`src/rtl/scan_mux.sv`:
```
// scan_mux: registered N-channel, W-bit multiplexer with manual or round-robin scan
// selection and a valid/ready output stage.
//
// Optional feature: define SCAN_MUX_SKIP_EN to add the per-channel scan enable
// port ch_en. Scan mode then skips disabled channels. With every channel
// disabled, nothing is loaded.
//
// N must be a power of two. This lets the scan pointer wrap by plain SEL_W-bit
// overflow.
module scan_mux #(
  parameter int unsigned W     = 1,
  parameter int unsigned N     = 4,
  parameter int unsigned SEL_W = $clog2(N)
) (
  input  logic             clk,
  input  logic             rst,
  input  logic [N*W-1:0]   din,
  input  logic [SEL_W-1:0] sel,
  input  logic             mode,
  input  logic             hold,
  output logic             out_valid,
  input  logic             out_ready,
  output logic [W-1:0]     dout,
  output logic [SEL_W-1:0] out_ch
`ifdef SCAN_MUX_SKIP_EN
  ,
  input  logic [N-1:0]     ch_en
`endif
);

  typedef enum logic [0:0] {StEmpty, StFull} state_e;

  state_e             state_q;
  logic [SEL_W-1:0]   ptr_q;
  logic [W-1:0]       dout_q;
  logic [SEL_W-1:0]   out_ch_q;

  logic [SEL_W-1:0]   ch;
  logic               avail;
  logic               load;
  logic [W-1:0]       sample;

  // Channel selection: manual index, or the scan pointer (optionally skipping disabled lanes)
  always_comb begin
    ch    = sel;
    avail = 1'b1;
    if (mode) begin
`ifdef SCAN_MUX_SKIP_EN
      ch    = ptr_q;
      avail = 1'b0;
      // Walk offsets from farthest to nearest so the nearest enabled lane wins
      for (int unsigned i = N; i > 0; i--) begin
        logic [SEL_W-1:0] idx;
        idx = ptr_q + SEL_W'(i - 1);
        if (ch_en[idx]) begin
          avail = 1'b1;
          ch    = idx;
        end
      end
`else
      ch = ptr_q;
`endif
    end
  end

  // Capture whenever the output slot is free or being drained this cycle
  always_comb begin
    load   = !hold && (!out_valid || out_ready) && avail;
    sample = din[int'(ch) * W +: W];
  end

  // Output FSM with registered sample, channel tag and scan pointer
  always_ff @(posedge clk or posedge rst) begin
    if (rst) begin
      state_q  <= StEmpty;
      ptr_q    <= '0;
      dout_q   <= '0;
      out_ch_q <= '0;
    end else begin
      if (load) begin
        dout_q   <= sample;
        out_ch_q <= ch;
        if (mode) ptr_q <= ch + SEL_W'(1);
      end
      case (state_q)
        StEmpty: if (load) state_q <= StFull;
        StFull:  if (!load && out_ready) state_q <= StEmpty;
        default: state_q <= StEmpty;
      endcase
    end
  end

  assign out_valid = (state_q == StFull);
  assign dout      = dout_q;
  assign out_ch    = out_ch_q;

endmodule

```
`config.mk`:
```
export PLATFORM = asap7
export DESIGN_NAME = scan_mux
export DESIGN_NICKNAME = d
export VERILOG_FILES = /design/src/rtl/scan_mux.sv
export SDC_FILE = /design/constraint.sdc
export NUM_CORES = 1
export LEC_CHECK = 0
export ABC_AREA = 1
export BUFFER_PORTS_ARGS = -buffer_cell BUFx2_ASAP7_75t_R
export CORE_MARGIN = 2.5
export CORE_UTILIZATION = 30
export CORNER = BC
export CTS_BUF_LIST = BUFx4_ASAP7_75t_R BUFx8_ASAP7_75t_R
export DETAILED_ROUTE_END_ITERATION = 10
export PLACE_DENSITY_LB_ADDON = 0.05
export SLEW_MARGIN = 20
export SYNTH_ARGS = -nofsm -noshare
export SYNTH_HDL_FRONTEND = slang
export SYNTH_SLANG_ARGS = --single-unit
```
`constraint.sdc`:
```
# times in ps, capacitances in fF
create_clock -name clk -period 220 [get_ports clk]
set_input_delay 22 -clock clk [delete_from_list [all_inputs] [get_ports clk]]
set_output_delay 22 -clock clk [all_outputs]
set_load 2 [all_outputs]
```
`asap7_excerpts/config.mk`:
```
# Excerpt of asap7/config.mk
# The design's config.mk overrides what is set with ?=.
export DONT_USE_CELLS          = *x1p*_ASAP7* *xp*_ASAP7*
export DONT_USE_CELLS          += SDF* ICG*
export PLACE_DENSITY ?= 0.60
export MIN_ROUTING_LAYER       ?= M2
export MIN_CLK_ROUTING_LAYER   ?= M4
export MAX_ROUTING_LAYER       ?= M7
```
`asap7_excerpts/tech.lef`:
```
# Excerpt of asap7/lef/asap7_tech_1x_201209.lef
LAYER M1
  TYPE ROUTING ;
  DIRECTION VERTICAL ;
  PITCH 0.036 ;
  WIDTH 0.018 ;
END M1
LAYER M2
  TYPE ROUTING ;
  DIRECTION HORIZONTAL ;
  WIDTH 0.018 ;
  PITCH 0.045 0.036 ;
END M2
LAYER M3
  TYPE ROUTING ;
  DIRECTION VERTICAL ;
  PITCH 0.036 ;
  WIDTH 0.018 ;
END M3
LAYER M4
  TYPE ROUTING ;
  DIRECTION HORIZONTAL ;
  PITCH 0.048 ;
  WIDTH 0.024 ;
END M4
LAYER M5
  TYPE ROUTING ;
  DIRECTION VERTICAL ;
  PITCH 0.048 ;
  WIDTH 0.024 ;
END M5
LAYER M6
  TYPE ROUTING ;
  DIRECTION HORIZONTAL ;
  PITCH 0.064 ;
  WIDTH 0.032 ;
END M6
LAYER M7
  TYPE ROUTING ;
  DIRECTION VERTICAL ;
  PITCH 0.064 ;
  WIDTH 0.032 ;
  TYPE ROUTING ;
  DIRECTION VERTICAL ;
END M7
# Excerpt of asap7/lef/asap7sc7p5t_28_R_1x_220121a.lef
SITE asap7sc7p5t
  CLASS CORE ;
  SIZE 0.054 BY 0.270 ;
END asap7sc7p5t
```
`asap7_excerpts/setRC.tcl`:
```
# Excerpt of asap7/setRC.tcl
# kohm/um and fF/um, for estimates until the routed wires are extracted.
set_layer_rc -layer M2 -resistance 4.62311E-02 -capacitance 1.84542E-01
set_layer_rc -layer M3 -resistance 3.63251E-02 -capacitance 1.53955E-01
set_layer_rc -layer M4 -resistance 2.03083E-02 -capacitance 1.89434E-01
set_layer_rc -layer M5 -resistance 1.93005E-02 -capacitance 1.71593E-01
set_layer_rc -layer M6 -resistance 1.18619E-02 -capacitance 1.76146E-01
set_layer_rc -layer M7 -resistance 1.25311E-02 -capacitance 1.47030E-01
set_wire_rc -signal -resistance 3.23151E-02 -capacitance 1.73323E-01
set_wire_rc -clock -resistance 5.13971E-02 -capacitance 1.44549E-01
```
`asap7_excerpts/cells.lib`:
```
/* An excerpt, not the whole library; the values are those that the flow read. Cells: for some kinds
   of gate, the type with the most instances after synthesis (run 1). It also covers part of the
   worst setup path after layout (run 1). Some of that path's arcs have their delay table, in full.
   The other tables are samples, cut to their first index points. All files have the units and
   conditions of the first. Other cells, attributes and tables are omitted. */
/* asap7/lib/NLDM/asap7sc7p5t_AO_RVT_FF_nldm_211120.lib.gz */
library (asap7sc7p5t_AO_RVT_FF_nldm_211120) {
  delay_model : table_lookup;
  capacitive_load_unit (1,ff);
  leakage_power_unit : "1pW";
  time_unit : "1ps";
  voltage_unit : "1V";
  nom_temperature : 0;
  nom_voltage : 0.77;
  operating_conditions (PVT_0P77V_0C) {
    process : 1;
    temperature : 0;
    voltage : 0.77;
  }
  lu_table_template (delay_template_7x7_x1) {
    variable_1 : input_net_transition;
    variable_2 : total_output_net_capacitance;
  }
  power_lut_template (power_template_7x7_x1) {
    variable_1 : input_transition_time;
    variable_2 : total_output_net_capacitance;
  }
  cell (AO21x1_ASAP7_75t_R) {
    area : 0.08748;
    leakage_power () {
      value : 82.0151;
    }
    pin (Y) {
      direction : output;
      function : "(A1 * A2) + (B)";
      max_capacitance : 46.08;
      timing () {
        related_pin : "A2";
        timing_sense : positive_unate;
        timing_type : combinational;
        cell_rise (delay_template_7x7_x1) {
          index_1 ("5, 10, 20, 40, 80, 160, 320");
          index_2 ("0.72, 1.44, 2.88, 5.76, 11.52, 23.04, 46.08");
          values ( \
            "12.3905, 14.6609, 18.7278, 26.4243, 41.5564, 71.7318, 132", \
            "13.773, 16.0403, 20.1113, 27.8128, 42.9539, 73.1253, 133.401", \
            "15.9433, 18.2661, 22.3658, 30.0145, 45.1426, 75.31, 135.583", \
            "18.6427, 20.9522, 25.113, 32.9493, 48.1292, 78.3025, 138.572", \
            "22.2918, 24.644, 28.7704, 36.5386, 51.8416, 82.3442, 142.557", \
            "26.7957, 29.3292, 33.5759, 41.3537, 56.4963, 86.8103, 147.537", \
            "31.6977, 34.6586, 39.2014, 47.1008, 62.3716, 92.7601, 153.257" \
          );
        }
      }
      internal_power () {
        related_pin : "B";
        when : "(!A1 * !A2)";
        rise_power (power_template_7x7_x1) {
          index_1 ("5, 10");
          index_2 ("0.72, 1.44");
          values ( \
            "0.124563, 0.130423", \
            "0.118582, 0.123404" \
          );
        }
      }
    }
    pin (A1) {
      direction : input;
      capacitance : 0.620008;
      rise_capacitance : 0.620008;
      fall_capacitance : 0.611597;
    }
    pin (A2) {
      direction : input;
      capacitance : 0.634173;
      rise_capacitance : 0.634173;
      fall_capacitance : 0.634001;
    }
    pin (B) {
      direction : input;
      capacitance : 0.634463;
      rise_capacitance : 0.626818;
      fall_capacitance : 0.634463;
    }
  }
}
/* asap7/lib/NLDM/asap7sc7p5t_INVBUF_RVT_FF_nldm_220122.lib.gz */
library (asap7sc7p5t_INVBUF_RVT_FF_nldm_211120) {
  cell (INVx1_ASAP7_75t_R) {
    area : 0.04374;
    leakage_power () {
      value : 32.6162;
    }
    pin (Y) {
      direction : output;
      function : "!A";
      max_capacitance : 46.08;
    }
    pin (A) {
      direction : input;
      capacitance : 0.683716;
      rise_capacitance : 0.683678;
      fall_capacitance : 0.683716;
    }
  }
}
/* asap7/lib/NLDM/asap7sc7p5t_SEQ_RVT_FF_nldm_220123.lib */
library (asap7sc7p5t_SEQ_RVT_FF_nldm_220123) {
  lu_table_template (delay_template_7x7) {
    variable_1 : input_net_transition;
    variable_2 : total_output_net_capacitance;
  }
  power_lut_template (passive_power_template_7x1) {
    variable_1 : input_transition_time;
  }
  cell (DFFASRHQNx1_ASAP7_75t_R) {
    area : 0.37908;
    leakage_power () {
      value : 190.671;
    }
    pin (QN) {
      direction : output;
      function : "IQN";
      max_capacitance : 46.08;
      timing () {
        related_pin : "CLK";
        timing_sense : non_unate;
        timing_type : rising_edge;
        cell_fall (delay_template_7x7) {
          index_1 ("5, 10, 20, 40, 80, 160, 320");
          index_2 ("0.72, 1.44, 2.88, 5.76, 11.52, 23.04, 46.08");
          values ( \
            "36.5224, 40.4407, 46.7566, 56.3899, 71.9257, 99.6584, 153.253", \
            "38.0546, 41.9779, 48.2945, 57.9249, 73.4601, 101.169, 154.744", \
            "40.8568, 44.7739, 51.0991, 60.73, 76.2625, 103.966, 157.508", \
            "45.0069, 48.9207, 55.2367, 64.8754, 80.4174, 108.155, 161.747", \
            "50.5199, 54.4289, 60.7485, 70.3828, 85.9414, 113.695, 167.257", \
            "57.7569, 61.6462, 67.9493, 77.5765, 93.1119, 120.851, 174.49", \
            "66.8251, 70.6945, 76.9778, 86.5942, 102.135, 129.85, 183.41" \
          );
        }
      }
    }
    pin (CLK) {
      direction : input;
      capacitance : 0.503152;
      rise_capacitance : 0.503152;
      fall_capacitance : 0.502958;
      internal_power () {
        when : "(!D * !RESETN * !SETN * !QN)";
        rise_power (passive_power_template_7x1) {
          index_1 ("5, 10");
          values ( \
            "0.3345, 0.32966" \
          );
        }
      }
    }
    pin (D) {
      direction : input;
      capacitance : 0.623429;
      rise_capacitance : 0.623429;
      fall_capacitance : 0.620511;
    }
    pin (RESETN) {
      direction : input;
      capacitance : 0.802909;
      rise_capacitance : 0.802909;
      fall_capacitance : 0.800303;
    }
    pin (SETN) {
      direction : input;
      capacitance : 1.16446;
      rise_capacitance : 1.16211;
      fall_capacitance : 1.16446;
    }
    ff (IQN,IQNN) {
      clear : "!SETN";
      clocked_on : "CLK";
      next_state : "!D";
      preset : "!RESETN";
    }
  }
}
```
* Word level (Yosys, flattened, before mapping) *
Cells that the tools add are included.

word-level totals
  output and inout port bits = 4
  word-level logic and storage cells = 18
  register bits = 6
  input port bits = 11

operators by class
  shift-type cells = 1
  $add $sub $neg = 1
  reductions and logical operators = 7
  muxes and demuxes = 4
  bitwise logic cells = 1

operator list
  kind                 count
  $shiftx 4x3->1       1
  $logic_not 1->1      3
  $add 2x1->2 const B  1
  $logic_and 1x1->1    2
  $mux 1               2
  $mux 2               1
  $pmux 1 s2           1
  $reduce_and 2->1     1
  $logic_or 1x1->1     1
  $not 1->1            1

* Longest topological paths before layout *
Gate-level depths: netlist (run 1).

  depth after elaboration = 7
  mapped depth = 6
  gate-level depth less buffers = 6

* Worst setup path before layout (run 1) *
No wires, ideal clock.

  kind = reg2reg
  start point = register state_q, in the netlist out_valid
  end point = register ptr_q[0]
  data arrival time = 118.8 ps
  period minus slack after synthesis = 133.5 ps
  data required time = 205.3 ps
  stages on the path, launching flop included = 6
  library setup time = 14.7 ps
  buffers on the path = 1
  setup slack = 86.5 ps
  path through = DFFASRHQNx1 -> INVx4 -> AO21x1 -> BUFx6f -> NOR2x2 -> XNOR2x2

on the way
  word-level cells in the longest chain between the ends = 4

RTL lines
  element                            RTL line  source
  start: declaration                 33        state_e state_q;
  start signal: assignment           75        state_q <= StEmpty;
  start signal: assignment           86        StEmpty: if (load) state_q <= StFull;
  start signal: assignment           87        StFull: if (!load && out_ready) state_q <= StEmpty;
  $logic_not 1->1                    68        load = !hold && (!out_valid || out_ready) && avail;
  $logic_or 1x1->1                   68
  $logic_and 1x1->1                  68
  $reduce_and 2->1 (no source line)  -
  end signal: assignment             83        if (mode) ptr_q <= ch + SEL_W'(1);
  end: declaration                   34        logic [SEL_W-1:0] ptr_q;

No other way between the ends.
A chain may end at the register's enable or synchronous reset.

* Worst setup path after layout (run 1) *
Same ends and word-level chain as after synthesis.

* Use of the excerpt's cells after synthesis (run 1) *
instances and area
  cell type         count  total area (um^2)
  INVx1             7      0.306
  DFFASRHQNx1       6      2.274
  AO21x1            4      0.350
  other types (14)  27     2.901
  total             44     5.832

* Cell delays on the worst setup path of the routed design (run 1) *
Extracted parasitics: loads include the wires, and delays are computed at the effective capacitance, not at the whole load.

start of the path
  kind = reg2reg
  clock arrival at the launching flip-flop = 33.2 ps

arcs
  cell type    timing arc  edges       input wire delay (ps)  input transition (ps)  fanout  load capacitance (fF)  arc delay (ps)  arrival at the output (ps)
  DFFASRHQNx1  CLK->QN     rise->fall  0.0                    8.1                    2       3.78                   50.6            83.8
  INVx4        A->Y        fall->rise  0.3                    32.3                   2       1.33                   8.1             92.2
  AO21x1       A2->Y       rise->rise  0.1                    9.3                    7       8.14                   33.5            125.8
  NOR2x2       B->Y        rise->fall  0.7                    52.9                   3       2.86                   15.8            142.3
  XNOR2x2      B->Y        fall->rise  0.2                    18.7                   1       0.69                   22.8            165.4

at the end point
  data arrival time = 165.4 ps
  data required time = 240.4 ps
  setup slack = 75.0 ps

==> metrics.txt, run 1 <==
# TYPE chip_impl_metric gauge
chip_impl_metric{name="drt_pre_antenna_iters",unit=""} 2
chip_impl_metric{name="slew_headroom",unit=""} 0.835
chip_impl_metric{name="io_pins",unit=""} 15
chip_impl_info{name="worstPathCellList",value="INVx4 -> AO21x1 -> NOR2x2 -> XNOR2x2"} 1
chip_impl_metric{name="setup_total_negative_slack",unit="ps"} 0
chip_impl_metric{name="detailedRoute.firstIterationViolations",unit=""} 4
chip_impl_metric{name="utilization",unit=""} 0.476
chip_impl_metric{name="first_global_vias",unit=""} 425
chip_impl_metric{name="wire_per_inst",unit="um"} 1.21
chip_impl_metric{name="routed-via-count",unit=""} 416
chip_impl_metric{name="final_layout_size_suffix_gt1_frac",unit=""} 0.412
chip_impl_metric{name="worstPathRequired",unit="ps"} 240
chip_impl_metric{name="critPathMaxStageDelay",unit="ps"} 51
chip_impl_info{name="cts_tree",value="built"} 1
chip_impl_metric{name="irDropWorstVdd",unit="mV"} 4.57
chip_impl_metric{name="die_y",unit="um"} 9.41
chip_impl_metric{name="floorplan.die.width",unit="um"} 9.41
chip_impl_metric{name="portBuffers",unit=""} 14
chip_impl_metric{name="p_seq_frac",unit=""} 0.350
chip_impl_metric{name="syn_area_per_cell",unit="um^2"} 0.133
chip_impl_metric{name="hold_violations",unit=""} 0
chip_impl_metric{name="globalRoutem3Util",unit=""} 0.0308
chip_impl_metric{name="finalMaxSlewViolations",unit=""} 0
chip_impl_metric{name="postRouteAntennaNets",unit=""} 0
chip_impl_metric{name="fin_crit_sh",unit=""} 0.659
chip_impl_metric{name="numClockSinks",unit=""} 6
chip_impl_metric{name="synth.yosys.warnings",unit=""} 1
chip_impl_info{name="worst_setup_path_startpoint",value="out_valid"} 1
chip_impl_info{name="critPathSlowestCell",value="DFFASRHQNx1"} 1
chip_impl_info{name="cts_root_buf",value="BUFx4"} 1
chip_impl_metric{name="cellPowerDensity",unit="nW/um^2"} 21500
chip_impl_info{name="grt_most_used_layer",value="M3"} 1
chip_impl_info{name="status",value="finished, final reports clean"} 1
chip_impl_metric{name="leakage_power_of_the_design",unit="nW"} 3.93
chip_impl_metric{name="layout_nets",unit=""} 81
chip_impl_metric{name="tritoncts.num_buffers",unit=""} 3
chip_impl_metric{name="power.switching",unit="mW"} 0.0582
chip_impl_metric{name="max_cap_viols",unit=""} 0
chip_impl_metric{name="period_minus_slack",unit="ps"} 145
chip_impl_info{name="setup.worst_path.class",value="register to register"} 1
chip_impl_metric{name="clock.fmax",unit="GHz"} 6.90
chip_impl_metric{name="timing.final.setup_violations",unit=""} 0
chip_impl_metric{name="grt_max_degree",unit=""} 8
chip_impl_metric{name="die-area",unit="um^2"} 88.5
chip_impl_metric{name="seq_area_frac_synth",unit=""} 0.390
chip_impl_metric{name="place.detailed.hpwl",unit="um"} 104
chip_impl_metric{name="globalRouteTotalUtil",unit=""} 0.0182
chip_impl_metric{name="clock_power_share",unit=""} 0.261
chip_impl_metric{name="crit_path_max_fanout",unit=""} 7
chip_impl_metric{name="totalWireLength",unit="um"} 119
chip_impl_info{name="grt_setup_unrepaired",value="false"} 1
chip_impl_metric{name="report.power.total",unit="mW"} 0.179
chip_impl_metric{name="fill_cell_instance_count_of_the_final_layout",unit=""} 93
chip_impl_metric{name="intPower",unit="mW"} 0.121
chip_impl_metric{name="cts.htree.levels",unit=""} 1
chip_impl_metric{name="cts_max_path_buffers",unit=""} 2
chip_impl_metric{name="global_route.usage.m2",unit=""} 0.0253
chip_impl_metric{name="place_inst",unit=""} 92
chip_impl_metric{name="worstMarginPinSlew",unit="ps"} 52.9
chip_impl_metric{name="insertion_delay",unit="ps"} 34
chip_impl_metric{name="worst_setup_hold_path_clk_slew",unit="ps"} 8
chip_impl_metric{name="share_comb_of_total_power",unit=""} 0.389
chip_impl_metric{name="num_rows",unit=""} 15
chip_impl_metric{name="syn_to_final_growth",unit="%"} 42.8
chip_impl_metric{name="globalRoutem4Util",unit=""} 0.0147
chip_impl_metric{name="swShare",unit=""} 0.325
chip_impl_metric{name="finish.cell_count_without_fillers",unit=""} 98
chip_impl_info{name="end_kind",value="register"} 1
chip_impl_metric{name="globalplace.congestion",unit=""} 0.458
chip_impl_metric{name="timing.critical_path.arrival",unit="ps"} 165
chip_impl_metric{name="grt-ovfl-total",unit=""} 0
chip_impl_metric{name="synthCells",unit=""} 44
chip_impl_metric{name="insertedDiodeCount",unit=""} 0
chip_impl_metric{name="viasPerCell",unit=""} 4.24
chip_impl_metric{name="ys_types",unit=""} 17
chip_impl_metric{name="fin_worst_skew",unit="ps"} 0.723
chip_impl_metric{name="wire_length_of_the_first_global_routing_pass",unit="um"} 185
chip_impl_info{name="timing.rr.start",value="out_valid"} 1
chip_impl_info{name="hold_path_class",value="primary input to asynchronous set/reset pin"} 1
chip_impl_metric{name="core-area",unit="um^2"} 17.5
chip_impl_metric{name="drc_errors",unit=""} 0
chip_impl_metric{name="initial_core_util",unit=""} 0.333
chip_impl_info{name="cp-start-kind",value="register"} 1
chip_impl_metric{name="synth_area",unit="um^2"} 5.83
chip_impl_metric{name="synth_seq_cells",unit=""} 6
==> worst max-delay path, delay by kind of cell, from the launching register on <==
family | cells | cell delay [ps]
AO/OA/AOI/OAI | 1 | 34
buffers and inverters | 1 | 8
AND/OR/NAND/NOR | 1 | 16
flip-flops | 1 | 51
XOR/XNOR | 1 | 23
==> state kept, by name, summed over array words and instances, names as in the netlist <==
register,cells
ptr_q,2
dout,1
out_ch,2
out_valid,1
==> placed cells by master, fill, tap and decap left out <==
cell	count
AO21x1	4
AO21x2	1
AND2x2	1
INVx4	2
BUFx4	3
AND3x1	2
XNOR2x2	1
NOR2x2	1
XOR2x1	1
NAND2x1	4
AOI21x1	3
BUFx2	17
OAI21x1	3
TIEHIx1	6
NAND2x2	2
INVx1	7
DFFASRHQNx1	6
NOR2x1	4
==> synthesized netlist by cell type, drive strengths merged <==
cell type / n / area [um^2]
AND2: 1 / 0.0875
OAI21: 3 / 0.350
AOI21: 3 / 0.350
NOR2: 5 / 0.496
NAND2: 6 / 0.642
BUF: 1 / 0.146
TIEHI: 1 / 0.0437
AO21: 5 / 0.452
INV: 9 / 0.481
DFFASRHQN: 6 / 2.27
XOR2: 1 / 0.175
AND3: 2 / 0.175
XNOR2: 1 / 0.160
==> stage by stage <==
step           setup slack (ps)  cell area [um^2]  hold WS, ps
2_1_floorplan              86.5              6.05         15.9
6_report                   75.0              8.33         6.22
5_1_grt                    71.0              8.33         7.67
3_3_place_gp               75.9              7.80         29.8
3_5_place_dp               74.5              7.80         29.6
4_1_cts                    73.9              8.33         6.59
==> routing by layer <==
layer | up-vias | wire length [um]
M1 | 174 | -
M7 | - | 0
M6 | 0 | 0
M5 | 0 | 23
M2 | 205 | 36
M4 | 16 | 8
M3 | 21 | 52
==> worst paths after layout <==
kind,end,slack (ps),cells past startpoint
worst max-delay path,ptr_q[0],75,4
max in group asynchronous,out_ch[1],204,3
worst min register to register,out_ch[0],48,2
worst max register to register,ptr_q[0],75,4
min in group clk,out_valid,8,3
worst min-delay path,dout,6,3
==> layout make-up <==
cell class              instances  area (um^2)  area share
tie cells                       6        0.262      0.0315
repair buffers                 17         1.24       0.149
flip-flops and latches          6         2.27       0.273
inverters                       9        0.481      0.0578
well taps                      30        0.875       0.105
clock buffers                   3        0.306      0.0368
multi-input cells              27         2.89       0.347
==> logic make-up (layout without fill, tap and decap cells) <==
family	count (synthesis)	count (layout)	share of synthesized area
buffers and inverters	10	29	0.108
other	1	6	0.00750
and+or+nand+nor	14	14	0.240
AOI/OAI and AO/OA	11	11	0.198
xor gates and xnor gates	2	2	0.0575
DFF	6	6	0.390
==> power by group through the flow <==
stage	Clock (mW)	Sequential [mW]	Combinational, mW
4_1_cts	0.0480	0.0629	0.0707
3_3_place_gp	0	0.0635	0.0696
6_report	0.0468	0.0628	0.0696
2_1_floorplan	0	0.0623	0.0555
3_5_place_dp	0	0.0636	0.0693
5_1_grt	0.0497	0.0638	0.0733
==> what timing repair did <==
action                                  4_1_cts  5_1_grt
hold buffers                                  3        0
endpoints found under the hold margin         7        0
endpoints found under the setup margin        0        0
setup buffers                                 0        0
resized for setup                             0        0
No activity file was read; power rests on OpenSTA's default activity.
==> run 2: changes to the inputs <==
==> constraint.sdc (replaced) <==
# times in ps, capacitances in fF
create_clock -name clk -period 150 [get_ports clk]
set_input_delay 15 -clock clk [delete_from_list [all_inputs] [get_ports clk]]
set_output_delay 15 -clock clk [all_outputs]
set_load 2 [all_outputs]
==> run 2 against run 1 <==
First-iteration DRC count increased by 100%; via count grew 2.2%; clock skew down 0.056 ps; routed wire length fell by 0.84%; critical path depth unchanged; sequential share of layout area shrank 0.47 points; largest cell class unchanged; largest power group unchanged; highest routed layer unchanged.
==> metrics.txt, run 2 (synthesized netlist as in run 1, its figures left out) <==
# TYPE chip_impl_metric gauge
chip_impl_metric{name="fin_crit_sh",unit=""} 0.968
chip_impl_metric{name="period_minus_slack",unit="ps"} 145
chip_impl_metric{name="die-area",unit="um^2"} 88.5
chip_impl_metric{name="place.detailed.hpwl",unit="um"} 105
chip_impl_metric{name="post_dp_cell_area",unit="um^2"} 7.80
chip_impl_metric{name="minimum_hold_slack",unit="ps"} 0.298
chip_impl_metric{name="drt_pre_antenna_iters",unit=""} 2
chip_impl_metric{name="insertion_delay",unit="ps"} 33
chip_impl_metric{name="io_pins",unit=""} 15
chip_impl_metric{name="wl_m3",unit="um"} 58
chip_impl_info{name="most-common-layout-cells",value="BUFx2 (19), INVx1 (7), DFFASRHQNx1 (6), TIEHIx1 (6)"} 1
chip_impl_info{name="worstPathCellList",value="INVx4 -> AO21x1 -> NOR2x2 -> XNOR2x2"} 1
chip_impl_metric{name="finish.cell_count_without_fillers",unit=""} 100
chip_impl_metric{name="grt_max_degree",unit=""} 8
chip_impl_metric{name="cts_max_path_buffers",unit=""} 2
chip_impl_info{name="cts_tree",value="built"} 1
chip_impl_metric{name="core-area",unit="um^2"} 17.5
chip_impl_metric{name="drc_errors",unit=""} 0
chip_impl_info{name="hold_path_class",value="primary input to register"} 1
chip_impl_info{name="end_kind",value="register"} 1
chip_impl_metric{name="first_global_vias",unit=""} 438
chip_impl_metric{name="place_inst",unit=""} 92
chip_impl_metric{name="die_y",unit="um"} 9.41
chip_impl_info{name="cp-start-kind",value="register"} 1
chip_impl_metric{name="fin_ws",unit="ps"} 4.81
chip_impl_metric{name="globalRouteTotalUtil",unit=""} 0.0183
chip_impl_info{name="worst_r2r_endpoint",value="ptr_q[0]"} 1
chip_impl_metric{name="wire_per_inst",unit="um"} 1.18
chip_impl_metric{name="detailedRoute.firstIterationViolations",unit=""} 8
chip_impl_metric{name="worstMarginPinSlew",unit="ps"} 52.7
chip_impl_metric{name="irDropWorstVdd",unit="mV"} 7.77
chip_impl_info{name="setup.worst_path.class",value="register to register"} 1
chip_impl_metric{name="r2r.worst_path.cells",unit=""} 4
chip_impl_metric{name="grt-ovfl-total",unit=""} 0
chip_impl_metric{name="cts.hold.buffers_added",unit=""} 5
chip_impl_metric{name="leakage_power_of_the_design",unit="nW"} 4.02
chip_impl_metric{name="viasPerCell",unit=""} 4.25
chip_impl_metric{name="cts_repair_resize_count",unit=""} 0
chip_impl_metric{name="worst_setup_hold_path_clk_slew",unit="ps"} 8
chip_impl_metric{name="cellPowerDensity",unit="nW/um^2"} 31200
chip_impl_metric{name="timing.final.setup_violations",unit=""} 0
chip_impl_metric{name="preCtsSetupSlack",unit="ps"} 4.90
chip_impl_metric{name="layout_nets",unit=""} 83
chip_impl_metric{name="final_area",unit="um^2"} 8.47
chip_impl_metric{name="whs_path_depth",unit=""} 3
chip_impl_metric{name="slew_headroom",unit=""} 0.835
chip_impl_metric{name="hold_violations",unit=""} 0
chip_impl_metric{name="tritoncts.num_buffers",unit=""} 3
chip_impl_metric{name="postCtsSetupBuffers",unit=""} 0
chip_impl_metric{name="insertedDiodeCount",unit=""} 0
chip_impl_metric{name="wl_on_m2",unit="um"} 36
chip_impl_metric{name="report.power.total",unit="mW"} 0.264
chip_impl_metric{name="wire_length_of_the_first_global_routing_pass",unit="um"} 192
chip_impl_metric{name="finalMaxSlewViolations",unit=""} 0
chip_impl_metric{name="utilization",unit=""} 0.484
chip_impl_metric{name="syn_to_final_growth",unit="%"} 45.3
chip_impl_metric{name="floorplan.die.width",unit="um"} 9.41
chip_impl_metric{name="globalplace.congestion",unit=""} 0.458
chip_impl_metric{name="timing.critical_path.arrival",unit="ps"} 166
chip_impl_info{name="status",value="finished, final reports clean"} 1
chip_impl_metric{name="final_layout_size_suffix_gt1_frac",unit=""} 0.429
chip_impl_info{name="worst_setup_path_startpoint",value="out_valid"} 1
chip_impl_metric{name="fin_worst_skew",unit="ps"} 0.667
chip_impl_metric{name="initial_core_util",unit=""} 0.333
chip_impl_metric{name="numClockSinks",unit=""} 6
chip_impl_info{name="critPathSlowestCell",value="DFFASRHQNx1"} 1
chip_impl_metric{name="crit_path_max_fanout",unit=""} 7
chip_impl_metric{name="m4_wl_post_dr",unit="um"} 9
chip_impl_info{name="grt_setup_unrepaired",value="false"} 1
chip_impl_metric{name="max_cap_viols",unit=""} 0
chip_impl_info{name="setup.worst_path.end",value="ptr_q[0]"} 1
chip_impl_metric{name="portBuffers",unit=""} 14
chip_impl_info{name="layout_commonest_cell",value="BUFx2"} 1
chip_impl_metric{name="clock.fmax",unit="GHz"} 6.89
chip_impl_metric{name="num_rows",unit=""} 15
chip_impl_metric{name="critPathMaxStageDelay",unit="ps"} 51
chip_impl_info{name="cts_root_buf",value="BUFx4"} 1
chip_impl_info{name="timing.rr.start",value="out_valid"} 1
chip_impl_metric{name="postRouteAntennaNets",unit=""} 0
chip_impl_metric{name="routed-via-count",unit=""} 425
chip_impl_metric{name="reg2reg_setup_slack",unit="ps"} 5
chip_impl_metric{name="setup_total_negative_slack",unit="ps"} 0
chip_impl_metric{name="worstPathRequired",unit="ps"} 170
chip_impl_metric{name="cts.htree.levels",unit=""} 1
chip_impl_metric{name="totalWireLength",unit="um"} 118
-- run 2: final cells by class --
cell class / count / area [um^2]
Tap cell: 30 / 0.875
Tie cell: 6 / 0.262
Fill cell: 98 / 9.03
Multi-Input combinational cell: 27 / 2.89
Clock buffer: 3 / 0.306
Timing Repair Buffer: 19 / 1.39
Sequential cell: 6 / 2.27
Inverter: 9 / 0.481
-- run 2: layer usage --
layer  track usage  vias up  share of wire
M5          0.0139        0           0.12
M1               -      178              -
M7               0        -              0
M4          0.0161       14          0.076
M6               0        0              0
M3          0.0343       21           0.49
M2          0.0268      212           0.31
-- run 2: worst min path at each step --
stage          slack [ps]      start         to
4_1_cts              0.07  out_ready  out_valid
3_5_place_dp           23       hold  out_valid
2_1_floorplan           9       hold  out_valid
6_report              0.3  out_ready  out_valid
3_3_place_gp           23       hold  out_valid
5_1_grt               0.2  out_ready  out_valid
-- run 2: power by group --
group          internal [mW]  leakage [nW]  switching, mW  total (mW)
clock                 0.0474         0.228         0.0212      0.0686
sequential            0.0789         0.712         0.0129      0.0919
combinational         0.0519          3.08         0.0516       0.103
total                  0.178          4.02         0.0857       0.264
-- run 2: worst max-delay path, delay by kind of cell (launching register included) --
kind                   cells  cell delay [ps]
AND/OR/NAND/NOR            1               16
XOR/XNOR                   1               23
AO/OA/AOI/OAI              1               33
flip-flops                 1               51
buffers and inverters      1                8
==> run 3: changes to the inputs <==
--- a/config.mk
+++ b/config.mk
@@ -13,7 +13,9 @@
 export CTS_BUF_LIST = BUFx4_ASAP7_75t_R BUFx8_ASAP7_75t_R
 export DETAILED_ROUTE_END_ITERATION = 10
 export PLACE_DENSITY_LB_ADDON = 0.05
+export REMOVE_ABC_BUFFERS = 1
 export SLEW_MARGIN = 20
 export SYNTH_ARGS = -nofsm -noshare
 export SYNTH_HDL_FRONTEND = slang
 export SYNTH_SLANG_ARGS = --single-unit
+export TNS_END_PERCENT = 30
==> run 3 against run 2 <==
Core utilization grew 0.92 points; power grew 0.13%; clock power shrank 2%; combinational power is essentially flat; fmax grew 6.4%.
==> metrics.txt, run 3 (synthesized netlist as in run 1, its figures left out) <==
# TYPE chip_impl_metric gauge
chip_impl_info{name="status",value="finished, final reports clean"} 1
chip_impl_metric{name="timing.final.setup_violations",unit=""} 0
chip_impl_info{name="grt_most_used_layer",value="M3"} 1
chip_impl_metric{name="crit_path_max_fanout",unit=""} 4
chip_impl_metric{name="core-area",unit="um^2"} 17.5
chip_impl_metric{name="finish.cell_count_without_fillers",unit=""} 102
chip_impl_info{name="end_kind",value="register"} 1
chip_impl_metric{name="viasPerCell",unit=""} 4.13
chip_impl_metric{name="insertion_delay",unit="ps"} 33
chip_impl_metric{name="irDropWorstVdd",unit="mV"} 8.48
chip_impl_metric{name="global_route.usage.m2",unit=""} 0.0280
chip_impl_metric{name="floorplan.die.width",unit="um"} 9.41
chip_impl_metric{name="report.power.total",unit="mW"} 0.264
chip_impl_metric{name="cellPowerDensity",unit="nW/um^2"} 30600
chip_impl_metric{name="clock.fmax",unit="GHz"} 7.33
chip_impl_metric{name="first_global_vias",unit=""} 453
chip_impl_metric{name="fin_crit_sh",unit=""} 0.910
chip_impl_metric{name="layout_nets",unit=""} 85
chip_impl_info{name="cts_root_buf",value="BUFx4"} 1
chip_impl_metric{name="syn_to_final_growth",unit="%"} 48.0
chip_impl_metric{name="drc_errors",unit=""} 0
chip_impl_metric{name="m4_wl_post_dr",unit="um"} 10
chip_impl_info{name="most-common-layout-cells",value="BUFx2 (20), INVx1 (7), DFFASRHQNx1 (6), TIEHIx1 (6)"} 1
chip_impl_metric{name="utilization",unit=""} 0.493
chip_impl_metric{name="grt-ovfl-total",unit=""} 0
chip_impl_metric{name="detailedRoute.firstIterationViolations",unit=""} 9
chip_impl_info{name="grt_setup_unrepaired",value="false"} 1
chip_impl_metric{name="wire_length_of_the_first_global_routing_pass",unit="um"} 199
chip_impl_metric{name="globalRouteTotalUtil",unit=""} 0.0185
chip_impl_metric{name="final_layout_size_suffix_gt1_frac",unit=""} 0.444
chip_impl_metric{name="die_y",unit="um"} 9.41
chip_impl_metric{name="wire_per_inst",unit="um"} 1.15
chip_impl_info{name="cts_tree",value="built"} 1
chip_impl_info{name="cp-start-kind",value="register"} 1
chip_impl_info{name="hold_path_class",value="primary input to register"} 1
chip_impl_metric{name="portBuffers",unit=""} 14
chip_impl_metric{name="cts.htree.levels",unit=""} 1
chip_impl_metric{name="insertedDiodeCount",unit=""} 0
chip_impl_metric{name="timing.critical_path.arrival",unit="ps"} 156
chip_impl_metric{name="totalWireLength",unit="um"} 117
chip_impl_metric{name="setup_total_negative_slack",unit="ps"} 0
chip_impl_metric{name="grt_max_degree",unit=""} 7
chip_impl_info{name="layout_commonest_cell",value="BUFx2"} 1
chip_impl_metric{name="postRouteAntennaNets",unit=""} 0
chip_impl_metric{name="finalMaxSlewViolations",unit=""} 0
chip_impl_metric{name="globalRoutem4Util",unit=""} 0.0175
chip_impl_metric{name="max_cap_viols",unit=""} 0
chip_impl_metric{name="wl_m3",unit="um"} 58
chip_impl_metric{name="numClockSinks",unit=""} 6
chip_impl_metric{name="wl_on_m2",unit="um"} 33
chip_impl_metric{name="routed-via-count",unit=""} 421
chip_impl_metric{name="die-area",unit="um^2"} 88.5
chip_impl_metric{name="cts_repair_resize_count",unit=""} 0
chip_impl_metric{name="fin_worst_skew",unit="ps"} 0.348
chip_impl_metric{name="worstPathRequired",unit="ps"} 170
chip_impl_metric{name="worstMarginPinSlew",unit="ps"} 40.8
chip_impl_info{name="setup.worst_path.class",value="register to register"} 1
chip_impl_metric{name="globalRoutem3Util",unit=""} 0.0346
chip_impl_metric{name="drt_pre_antenna_iters",unit=""} 2
chip_impl_metric{name="io_pins",unit=""} 15
chip_impl_metric{name="hold_violations",unit=""} 0
chip_impl_metric{name="place.detailed.hpwl",unit="um"} 108
chip_impl_metric{name="tritoncts.num_buffers",unit=""} 3
chip_impl_metric{name="num_rows",unit=""} 15
chip_impl_metric{name="place_inst",unit=""} 93
chip_impl_metric{name="period_minus_slack",unit="ps"} 136
chip_impl_metric{name="globalplace.congestion",unit=""} 0.454
chip_impl_metric{name="leakage_power_of_the_design",unit="nW"} 4.14
chip_impl_metric{name="slew_headroom",unit=""} 0.873
chip_impl_metric{name="worst_setup_hold_path_clk_slew",unit="ps"} 8
chip_impl_metric{name="initial_core_util",unit=""} 0.333
chip_impl_metric{name="cts_max_path_buffers",unit=""} 2
run 3: cell count changes in the layout (fill, tap and decap cells not counted), sizes merged:
cell	before	now
BUF	22	24
run 3: final cells by class:
class	count	area (um^2)
fillers	104	8.86
multi-input cells	27	2.89
flip-flops and latches	6	2.27
repair buffers	21	1.55
well taps	30	0.875
inverters	9	0.481
clock buffers	3	0.306
tie cells	6	0.262
run 3: what timing repair did:
action	in CTS	in global routing
endpoints found under the hold margin	7	0
hold buffers	6	0
setup buffers	0	0
run 3: worst paths after layout:
check | end | from | slack, ps | depth (start not counted)
max | out_ch[0] | out_valid | 14 | 5
min | dout | din[2] | 8 | 4
max reg2reg | out_ch[0] | out_valid | 14 | 5
min reg2reg | out_ch[1] | out_ch[1] | 48 | 2
max in group asynchronous | out_valid | rst | 129 | 4
min in group asynchronous | out_ch[1] | rst | 11 | 4
run 3: per-stage QoR:
step / cell area [um^2] / setup WS [ps] / hold WS [ps]
floorplan: 5.90 / 8.19 / 8.88
global placement: 7.89 / 15.5 / 22.7
detailed placement: 7.89 / 13.8 / 22.8
CTS: 8.63 / 13.3 / 8.08
global route: 8.63 / 9.11 / 9.07
finish: 8.63 / 13.5 / 8.17
run 3: power breakdown:
| group | switching [mW] | total [mW] | internal, mW |
|---|---|---|---|
| sequential | 0.0127 | 0.0917 | 0.0790 |
| combinational | 0.0522 | 0.105 | 0.0531 |
| clock | 0.0198 | 0.0672 | 0.0474 |
| total | 0.0848 | 0.264 | 0.180 |
run 3: per-layer routing:
metal / up-vias / part of all wire
M7: - / 0
M6: 0 / 0
M5: 0 / 0.13
M4: 14 / 0.085
M3: 19 / 0.50
M2: 206 / 0.28
M1: 182 / -
run 3: critical path, cell delays in order, from the launching register on:
cell	delay, ps
DFFASRHQNx1	50
INVx4	6
AO21x1	25
BUFx3	21
NOR2x1	7
AO21x1	12
